File: src/rtl/user_input_irq_ctrl_if.sv
// Avalon-MM slave bus bundle for user_input_irq_ctrl.
//
// Signals:
//   avs_address   - word address of the register (3 bits)
//   avs_read      - read strobe
//   avs_write     - write strobe
//   avs_writedata - write data (32 bits)
//   avs_readdata  - read data, registered, valid the cycle after avs_read
//
// Modports:
//   master - drives the request, samples readdata (host / testbench side)
//   slave  - samples the request, drives readdata (controller side)
interface user_input_irq_ctrl_if;
    logic [2:0]  avs_address;
    logic        avs_read;
    logic        avs_write;
    logic [31:0] avs_writedata;
    logic [31:0] avs_readdata;

    modport master (
        output avs_address,
        output avs_read,
        output avs_write,
        output avs_writedata,
        input  avs_readdata
    );

    modport slave (
        input  avs_address,
        input  avs_read,
        input  avs_write,
        input  avs_writedata,
        output avs_readdata
    );
endinterface

File: src/rtl/user_input_irq_ctrl.sv
// Interrupt controller for board push-buttons and slide switches.
//
// Each raw input passes through a SYNC_STAGES flip-flop synchroniser and a
// counter-based debouncer. Accepted level changes are edge-qualified by RISE_EN /
// FALL_EN and latched into a write-1-to-clear capture register. The level irq is
// the registered OR of captured edges that are unmasked.
//
// Register map (word address, bits above NUM_INPUTS read 0):
//   0 DATA         RO    debounced state
//   1 IRQ_MASK     RW    1 = channel may raise irq
//   2 EDGE_CAPTURE R/W1C latched edges
//   3 RISE_EN      RW    capture 0->1 transitions
//   4 FALL_EN      RW    capture 1->0 transitions
//   5 PENDING      RO    EDGE_CAPTURE & IRQ_MASK
//   6..7                 read 0, writes ignored
//
// Ports:
//   clk         - system clock
//   reset       - asynchronous, active-high reset
//   user_inputs - raw asynchronous key/switch levels
//   avs         - Avalon-MM slave (address/read/write/writedata/readdata)
//   irq         - level interrupt, registered
module user_input_irq_ctrl #(
    parameter int unsigned           NUM_INPUTS      = 9,
    parameter int unsigned           DEBOUNCE_CYCLES = 500000,
    parameter int unsigned           SYNC_STAGES     = 2,
    parameter logic [NUM_INPUTS-1:0] RESET_LEVEL     = '0
) (
    input  logic                    clk,
    input  logic                    reset,
    input  logic [NUM_INPUTS-1:0]   user_inputs,
    user_input_irq_ctrl_if.slave    avs,
    output logic                    irq
);

    localparam int unsigned    CNT_W    = $clog2(DEBOUNCE_CYCLES + 1);
    localparam logic [CNT_W-1:0] CNT_LAST = CNT_W'(DEBOUNCE_CYCLES - 1);

    localparam logic [2:0] ADDR_DATA    = 3'd0;
    localparam logic [2:0] ADDR_MASK    = 3'd1;
    localparam logic [2:0] ADDR_CAPTURE = 3'd2;
    localparam logic [2:0] ADDR_RISE    = 3'd3;
    localparam logic [2:0] ADDR_FALL    = 3'd4;
    localparam logic [2:0] ADDR_PENDING = 3'd5;

    // ------------------------------------------------------------------
    // Synchroniser
    // ------------------------------------------------------------------
    logic [NUM_INPUTS-1:0] sync_q [SYNC_STAGES];
    logic [NUM_INPUTS-1:0] sync_in;

    always_ff @(posedge clk or posedge reset) begin
        if (reset) begin
            for (int s = 0; s < SYNC_STAGES; s++) begin
                sync_q[s] <= RESET_LEVEL;
            end
        end else begin
            sync_q[0] <= user_inputs;
            for (int s = 1; s < SYNC_STAGES; s++) begin
                sync_q[s] <= sync_q[s-1];
            end
        end
    end

    assign sync_in = sync_q[SYNC_STAGES-1];

    // ------------------------------------------------------------------
    // Debouncer
    // ------------------------------------------------------------------
    logic [CNT_W-1:0]      cnt_q [NUM_INPUTS];
    logic [CNT_W-1:0]      cnt_d [NUM_INPUTS];
    logic [NUM_INPUTS-1:0] data_q;
    logic [NUM_INPUTS-1:0] data_d;
    logic [NUM_INPUTS-1:0] settle;

    // The counter only runs while the synchronised level disagrees with the
    // debounced state; reaching CNT_LAST while still disagreeing accepts the new
    // level, so the counter never goes past CNT_LAST and cannot wrap.
    always_comb begin
        data_d = data_q;
        settle = '0;
        for (int i = 0; i < NUM_INPUTS; i++) begin
            cnt_d[i] = '0;
            if (sync_in[i] != data_q[i]) begin
                if (cnt_q[i] == CNT_LAST) begin
                    data_d[i] = sync_in[i];
                    settle[i] = 1'b1;
                end else begin
                    cnt_d[i] = cnt_q[i] + 1'b1;
                end
            end
        end
    end

    always_ff @(posedge clk or posedge reset) begin
        if (reset) begin
            data_q <= RESET_LEVEL;
            for (int i = 0; i < NUM_INPUTS; i++) begin
                cnt_q[i] <= '0;
            end
        end else begin
            data_q <= data_d;
            for (int i = 0; i < NUM_INPUTS; i++) begin
                cnt_q[i] <= cnt_d[i];
            end
        end
    end

    // ------------------------------------------------------------------
    // Control registers and edge capture
    // ------------------------------------------------------------------
    logic [NUM_INPUTS-1:0] irq_mask_q, irq_mask_d;
    logic [NUM_INPUTS-1:0] capture_q, capture_d;
    logic [NUM_INPUTS-1:0] rise_en_q, rise_en_d;
    logic [NUM_INPUTS-1:0] fall_en_q, fall_en_d;
    logic [NUM_INPUTS-1:0] capture_set;
    logic [NUM_INPUTS-1:0] wdata;
    logic                  unused_wdata;

    assign wdata        = avs.avs_writedata[NUM_INPUTS-1:0];
    assign unused_wdata = ^avs.avs_writedata;

    // On a settle cycle the synchronised level is the new level, so a 1 there
    // marks a rising edge and a 0 a falling edge.
    assign capture_set = settle & ((sync_in & rise_en_q) | (~sync_in & fall_en_q));

    always_comb begin
        irq_mask_d = irq_mask_q;
        rise_en_d  = rise_en_q;
        fall_en_d  = fall_en_q;
        capture_d  = capture_q;
        if (avs.avs_write) begin
            case (avs.avs_address)
                ADDR_MASK:    irq_mask_d = wdata;
                ADDR_CAPTURE: capture_d  = capture_q & ~wdata;
                ADDR_RISE:    rise_en_d  = wdata;
                ADDR_FALL:    fall_en_d  = wdata;
                default:      ;
            endcase
        end
        // A new edge on the same cycle as its W1C keeps the bit set.
        capture_d = capture_d | capture_set;
    end

    always_ff @(posedge clk or posedge reset) begin
        if (reset) begin
            irq_mask_q <= '0;
            capture_q  <= '0;
            rise_en_q  <= '0;
            fall_en_q  <= '0;
        end else begin
            irq_mask_q <= irq_mask_d;
            capture_q  <= capture_d;
            rise_en_q  <= rise_en_d;
            fall_en_q  <= fall_en_d;
        end
    end

    // ------------------------------------------------------------------
    // Read path and interrupt
    // ------------------------------------------------------------------
    logic [31:0] rd_mux;
    logic [31:0] readdata_q;
    logic        irq_q;

    always_comb begin
        rd_mux = '0;
        case (avs.avs_address)
            ADDR_DATA:    rd_mux = 32'(data_q);
            ADDR_MASK:    rd_mux = 32'(irq_mask_q);
            ADDR_CAPTURE: rd_mux = 32'(capture_q);
            ADDR_RISE:    rd_mux = 32'(rise_en_q);
            ADDR_FALL:    rd_mux = 32'(fall_en_q);
            ADDR_PENDING: rd_mux = 32'(capture_q & irq_mask_q);
            default:      rd_mux = '0;
        endcase
    end

    // Reads sample current register values, so a same-cycle write to the same
    // address is not yet visible.
    always_ff @(posedge clk or posedge reset) begin
        if (reset) begin
            readdata_q <= '0;
            irq_q      <= 1'b0;
        end else begin
            if (avs.avs_read) begin
                readdata_q <= rd_mux;
            end
            irq_q <= |(capture_q & irq_mask_q);
        end
    end

    assign avs.avs_readdata = readdata_q;
    assign irq              = irq_q;

endmodule
File: src/flat_wrapper.sv
// flat-port wrapper written by rule: the top's interface ports become plain ports
module user_input_irq_ctrl_flat 
#(
    parameter int unsigned           NUM_INPUTS      = 9,
    parameter int unsigned           DEBOUNCE_CYCLES = 500000,
    parameter int unsigned           SYNC_STAGES     = 2,
    parameter logic [NUM_INPUTS-1:0] RESET_LEVEL     = '0
)
  (clk, reset, user_inputs, irq, avs_avs_address, avs_avs_read, avs_avs_write, avs_avs_writedata, avs_avs_readdata);
  user_input_irq_ctrl_if avs_i ();
  input  logic clk;
  input  logic reset;
  input  logic [NUM_INPUTS-1:0] user_inputs;
  output logic irq;
  input wire logic [$bits(avs_i.avs_address)-1:0] avs_avs_address;
  input wire logic [$bits(avs_i.avs_read)-1:0] avs_avs_read;
  input wire logic [$bits(avs_i.avs_write)-1:0] avs_avs_write;
  input wire logic [$bits(avs_i.avs_writedata)-1:0] avs_avs_writedata;
  output wire logic [$bits(avs_i.avs_readdata)-1:0] avs_avs_readdata;
  assign avs_i.avs_address = avs_avs_address;
  assign avs_i.avs_read = avs_avs_read;
  assign avs_i.avs_write = avs_avs_write;
  assign avs_i.avs_writedata = avs_avs_writedata;
  assign avs_avs_readdata = avs_i.avs_readdata;
  user_input_irq_ctrl #(.NUM_INPUTS(NUM_INPUTS), .DEBOUNCE_CYCLES(DEBOUNCE_CYCLES), .SYNC_STAGES(SYNC_STAGES), .RESET_LEVEL(RESET_LEVEL)) u_core (.clk(clk), .reset(reset), .user_inputs(user_inputs), .avs(avs_i), .irq(irq));
endmodule
File: config.mk
export PLATFORM = ihp-sg13g2
export DESIGN_NAME = user_input_irq_ctrl_flat
export DESIGN_NICKNAME = d
export VERILOG_FILES = /design/src/rtl/user_input_irq_ctrl_if.sv /design/src/rtl/user_input_irq_ctrl.sv /design/src/flat_wrapper.sv
export SDC_FILE = /design/constraint.sdc
export NUM_CORES = 1
export LEC_CHECK = 0
export BUFFER_PORTS_ARGS = -buffer_cell sg13g2_buf_4
export CORE_UTILIZATION = 30
export DETAILED_ROUTE_END_ITERATION = 8
export HOLD_SLACK_MARGIN = 0.02
export PLACE_DENSITY_LB_ADDON = 0.15
export SLEW_MARGIN = 0
export SYNTH_ARGS = -nofsm -noshare
export SYNTH_HDL_FRONTEND = slang
export SYNTH_SLANG_ARGS = --single-unit
File: constraint.sdc
create_clock -name clk -period 5.2 [get_ports clk]
set_input_delay 1.04 -clock clk [delete_from_list [all_inputs] [get_ports clk]]
set_output_delay 1.04 -clock clk [all_outputs]
set_load 0.01 [all_outputs]
==> qor.yml, run 1 <==
status:
  status: "complete, no violations"
logic_synthesis:
  ys_seq_area_share_pct: 53.0
  synth_top_area_share_pct: 53.0
  synth-compound-area-share_pct: 7.43
  synth.most_common_cell: "dfrbpq_1"
  synth_area_um2: 22500
  synth_cell_type_count: 32
  synthSimpleGateAreaFrac_pct: 22.4
  synthTopCellsByCount: "dfrbpq_1 (244), nor2_1 (112), buf_1 (79)"
  synth_area_leader_cell: "dfrbpq_1"
  synth-xor-area-share_pct: 7.60
  yosys_most_used_dff: "dfrbpq_1"
  yosys_warnings: 1
  synth_comb_area_leader: "simple AND/OR/NAND/NOR gates"
  avgSynthCellArea_um2: 17.7
  yosys-mux-area-fraction_pct: 2.91
  synth_seq_cells: 244
  yosys-top-cells-area: "dfrbpq_1 (53%), xnor2_1 (4.6%), nor2_1 (3.6%)"
  synth_cells: 1270
setup_path:
  critPathKind: "input pin to register"
  r2r-start: "u_core.cnt_q[20]"
  cp_common_cell: "buf_1"
  start_kind: "input pin"
  cp_slowest_stage_delay_ns: 0.39
  crit_fanout: 8
  path_cells: "buf_4, buf_1, nor2b_1, and3_1, buf_1, mux2_1"
  arrival_ns: 2.35
  cp_slowest_cell: "nor2b_1"
  r2r-end: "u_core.cnt_q[36]"
  crit_path_end_kind: "register"
  ff2ff_path_depth: 5
  r2r_setup_slack_ns: 3.63
  crit_required_ns: 5.37
floorplanning:
  die_height_um: 309
  initial_core_util_pct: 30.3
  tap_cells: 0
  num_rows: 72
  die_x_um: 309
  die_area_um2: 95500
  io_pins: 81
  core_area_um2: 74500
final_layout:
  antenna_cells: 0
  drive_gt1_share_pct: 6.12
  final_nets: 1371
  final_util_pct: 32.6
  synthToLayoutAreaGrowth_pct: 7.88
  fill_cells: 4781
detailed_routing:
  wl_um: 36600
  highest_layer: "Metal4"
  wire_per_inst_um: 27.7
  drt-metal2-wl_um: 19700
  via_per_inst: 6.62
  drc: 0
  num_vias: 8754
  ant_nets: 0
  drt_iter0_drc: 367
  wl_metal3_um: 16700
  route.metal4.wl_um: 213
  firstDrtPassIters: 4
clocking:
  post-cts-setup-buffers: 0
  cts_htree_levels: 3
  clock_sinks: 244
  clockBufferDepth: 3
  cts_made_buffers: 40
  cts_resized: 0
  clkSlewWorstSetupHoldPaths_ns: 0.02
  cts-hold-fix-buffers: 0
  cts_tree: "done"
  cts-root-buf: "buf_8"
  clock_latency_ns: 0.29
sta:
  rsz0062_at_grt: "no"
  drv_fanout: 0
  min_period_ns: 2.18
  skew_ns: 0.00785
  finalSetupTns_ns: 0
  finalSetupViolCount: 0
  slew_viol_final: 0
  slew_headroom_pct: 74.1
  fin_crit_sh_pct: 41.9
  hold_violations: 0
  fmax_ghz: 0.459
  worst_slew_pin_slew_ns: 0.650
global_route:
  grt_pass1_vias: 9319
  antenna_found_initial: 0
  grt.total_usage_pct: 5.02
  overflow: 0
  grt_max_degree: 9
  grt_pass1_wl_um: 58800
power:
  power_density_nw_per_um2: 184
  comb_power_share_pct: 4.3
  switching_power_uw: 709
  power.internal_uw: 3760
  max-vdd-ir-drop_v: 0.00399
  swShare_pct: 15.8
  p_leak_uw: 3.25
  p_clk_share_pct: 35.3
  seqPwrFrac_pct: 60.4
place:
  gp_routability_congestion: 0.452
  dp_hpwl_um: 26500
  io_buffers: 34
worst_hold_path:
  hold_start: "u_core.sync_q[9]"
  hold_class: "register to register"
  hold_depth: 0
  whs_endpoint: "u_core.sync_in[0]"
run:
  drv_cap: 0
## power by group through the flow
stage          registers [uW]  logic (uW)  clock network, uW
3_5_place_dp             2720         197                  0
5_1_grt                  2710         217               1680
2_1_floorplan            2720         137                  0
6_report                 2700         193               1580
3_3_place_gp             2720         197                  0
4_1_cts                  2700         198               1610
## layer usage
metal / vias to the layer above / GRT usage [%]
Metal1: 4675 / -
Metal2: 4031 / 11.8
Metal3: 48 / 8.49
Metal4: 0 / 0.0356
Metal5: - / 0
## cell type report
class                   instances  area (um2)  area share, %
tie cells                      23         167          0.687
flip-flops and latches        244       12000           49.2
inverters                      63         345           1.42
multi-input cells             835        9080           37.4
clock inverters                 1        10.9         0.0448
clock buffers                  41        1660           6.84
repair buffers                116        1090           4.48
## per-stage QoR
step,total power (uW),cells,hold slack [ns],area [um2],setup WS [ns]
detailed placement,2920,1281,0.184,22600,2.67
global route,4610,1323,0.194,24300,2.93
global placement,2920,1281,0.184,22600,2.70
floorplan,2850,1292,0.184,22700,1.86
finish,4470,1323,0.188,24300,3.02
CTS,4510,1323,0.186,24300,2.94
## worst max-delay path by stage
| stage | cells after the start | end | start | slack, ns |
|---|---|---|---|---|
| 6_report | 6 | u_core.rise_en_q[8] | avs_avs_address[1] | 3.02 |
| 4_1_cts | 5 | u_core.fall_en_q[5] | avs_avs_address[2] | 2.94 |
| 3_5_place_dp | 5 | u_core.fall_en_q[2] | avs_avs_address[2] | 2.67 |
| 2_1_floorplan | 1 | u_core.avs.avs_readdata[0] | reset | 1.86 |
| 5_1_grt | 5 | u_core.fall_en_q[7] | avs_avs_address[2] | 2.93 |
| 3_3_place_gp | 6 | u_core.rise_en_q[8] | avs_avs_address[1] | 2.70 |
## flip-flops by register name, summed over array words and instances, names as in the netlist, 9 cells and up
name	cells
u_core.rise_en_q	9
u_core.sync_in	9
u_core.data_q	9
u_core.fall_en_q	9
u_core.sync_q	9
u_core.avs.avs_readdata	9
u_core.cnt_q	171
u_core.capture_q	9
u_core.irq_mask_q	9
## cells by family (layout without fill, tap and decap cells)
kind of cell | count (synthesis) | in the layout
buffers and inverters | 190 | 221
AOI/OAI and AO/OA | 157 | 157
other | 1 | 23
and+or+nand+nor | 525 | 525
DFF | 244 | 244
muxes | 35 | 35
xor gates and xnor gates | 118 | 118
## worst max-delay path: cells and delay by family
kind | cells | cell delay (ns)
buffers and inverters | 3 | 0.48
and+or+nand+nor | 2 | 0.62
muxes | 1 | 0.20
## cell usage in the layout (no fill, tap or decap), types with 14 or more instances in the layout
cell type / netlist / final
dfrbpq_1: 244 / 244
a221oi_1: 31 / 31
a21oi_1: 31 / 31
nand2b_1: 28 / 28
nand2_1: 58 / 58
nor2_1: 112 / 112
nand3b_1: 14 / 14
nor3_1: 51 / 51
o21ai_1: 65 / 65
or3_1: 36 / 36
a21o_1: 15 / 15
xnor2_1: 72 / 72
nand3_1: 65 / 65
tielo: 1 / 23
and2_1: 18 / 18
nand4_1: 43 / 43
inv_1: 63 / 62
buf_16: 0 / 32
a22oi_1: 15 / 15
and4_1: 21 / 21
nor4_1: 39 / 39
buf_4: 15 / 34
xor2_1: 46 / 46
mux2_1: 34 / 34
buf_1: 79 / 82
(Power assumes the default switching activity.)
==> run 2, diff against run 1 <==
==> constraint.sdc (replaced) <==
create_clock -name clk -period 2.1 [get_ports clk]
set_input_delay 0.42 -clock clk [delete_from_list [all_inputs] [get_ports clk]]
set_output_delay 0.42 -clock clk [all_outputs]
set_load 0.01 [all_outputs]
==> qor.yml, run 2 (synthesized netlist as in run 1, its figures left out) <==
status:
  status: "complete, no violations"
power:
  seqPwrFrac_pct: 60.3
  switching_power_uw: 1770
  comb_power_share_pct: 4.4
  p_clk_share_pct: 35.3
  power_density_nw_per_um2: 453
  swShare_pct: 15.9
  max-vdd-ir-drop_v: 0.00547
  power.internal_uw: 9320
  p_leak_uw: 3.24
worst_hold_path:
  hold_class: "register to register"
  hold_depth: 0
  whs_endpoint: "u_core.sync_in[0]"
  hold_start: "u_core.sync_q[9]"
clocking:
  cts_htree_levels: 3
  cts_tree: "done"
  cts-hold-fix-buffers: 0
  cts_made_buffers: 40
  clock_latency_ns: 0.30
  clkSlewWorstSetupHoldPaths_ns: 0.03
  clockBufferDepth: 3
  cts_resized: 0
  post-cts-setup-buffers: 0
  clock_sinks: 244
  cts-root-buf: "buf_8"
detailed_routing:
  ant_nets: 0
  drt_iter0_drc: 300
  via_per_inst: 6.51
  num_vias: 8720
  wire_per_inst_um: 28.0
  firstDrtPassIters: 4
  wl_um: 37500
  drc: 0
floorplanning:
  core_area_um2: 74500
  initial_core_util_pct: 30.3
  die_x_um: 309
  tap_cells: 0
  die_area_um2: 95500
  die_height_um: 309
  num_rows: 72
  io_pins: 81
sta:
  worst_slew_pin_slew_ns: 0.524
  rsz0062_at_grt: "no"
  drv_fanout: 0
  fin_crit_sh_pct: 70.0
  fin_ws_ns: 0.631
  fmax_ghz: 0.681
  slew_viol_final: 0
  slew_headroom_pct: 79.1
  skew_ns: 0.0107
  finalSetupViolCount: 0
  hold_violations: 0
  min_period_ns: 1.47
  finalSetupTns_ns: 0
setup_path:
  cp_slowest_stage_delay_ns: 0.45
  crit_required_ns: 2.26
  critPathKind: "register to register"
  start_kind: "register"
  r2r-end: "u_core.cnt_q[55]"
  r2r_setup_slack_ns: 0.63
  crit_fanout: 8
  arrival_ns: 1.63
  ff2ff_path_depth: 5
  r2r-start: "u_core.cnt_q[38]"
  crit_path_end_kind: "register"
  critPathLaunch: "u_core.cnt_q[38]"
  cp_slowest_cell: "nor3_1"
  path_cells: "and4_1, nand2_1, nor3_1, buf_1, a221oi_1"
final_layout:
  multiInputGateArea_um2: 9080
  synthToLayoutAreaGrowth_pct: 8.60
  largest_reg_flops: 171
  final_util_pct: 32.9
  final_nets: 1387
  regMostFlops: "u_core.cnt_q"
  antenna_cells: 0
  stdcell_count: 1339
  drive_gt1_share_pct: 6.57
  fill_cells: 4806
  final_cell_mix: "dfrbpq_1 (244), nor2_1 (112), buf_1 (91)"
  regArea_um2: 12000
  layout_commonest_cell: "dfrbpq_1"
run:
  drv_cap: 0
place:
  dp_hpwl_um: 27200
  dp.cells: 1297
  gp_routability_congestion: 0.464
  io_buffers: 34
  dp_slack_ns: 0.543
global_route:
  overflow: 0
  grt_max_degree: 9
  grt.total_usage_pct: 5.21
  grt_pass1_wl_um: 60600
  grt_pass1_vias: 9435
  antenna_found_initial: 0
[run 2: worst max-delay path by stage]
| stage | end | depth (start not counted) |
|---|---|---|
| 2_1_floorplan | u_core.avs.avs_readdata[0] | 1 |
| 3_3_place_gp | u_core.avs.avs_readdata[1] | 7 |
| 3_5_place_dp | u_core.avs.avs_readdata[1] | 7 |
| 4_1_cts | u_core.cnt_q[55] | 5 |
| 5_1_grt | u_core.cnt_q[55] | 5 |
| 6_report | u_core.cnt_q[55] | 5 |
[run 2: area by class of cell]
cell class,count,share of cell area (%)
tie cells,23,0.682
flip-flops and latches,244,48.8
repair buffers,132,5.09
clock inverters,1,0.0445
inverters,63,1.42
clock buffers,41,6.80
multi-input cells,835,37.1
[run 2: per-layer routing]
| metal | vias to the layer above | GRT usage (%) | wire (um) |
|---|---|---|---|
| Metal5 | - | 0 | 0 |
| Metal4 | 0 | 0 | 98 |
| Metal2 | 3982 | 12.7 | 20700 |
| Metal1 | 4708 | - | - |
| Metal3 | 30 | 8.50 | 16700 |
[run 2: power by group through the flow]
stage                     clock [uW]  combinational (uW)  sequential [uW]
after floorplan                    0                 340             6700
after global placement             0                 496             6750
after detailed placement           0                 497             6740
after CTS                       4000                 498             6700
after global routing            4180                 550             6710
final                           3920                 487             6690
[run 2: stage by stage]
step                      total power, uW  cell area [um2]  hold slack (ns)
final                               11100            24500            0.184
after global routing                11400            24500            0.145
after CTS                           11200            24500            0.158
after detailed placement             7240            22800            0.184
after global placement               7240            22800            0.185
after floorplan                      7040            22700            0.184
[run 2: worst max-delay path, delay by kind of cell, from the launching register on]
| family | cells | cell delay [ns] |
|---|---|---|
| simple gates | 3 | 0.87 |
| buf+inv | 1 | 0.20 |
| flops | 1 | 0.23 |
| compound gates | 1 | 0.05 |
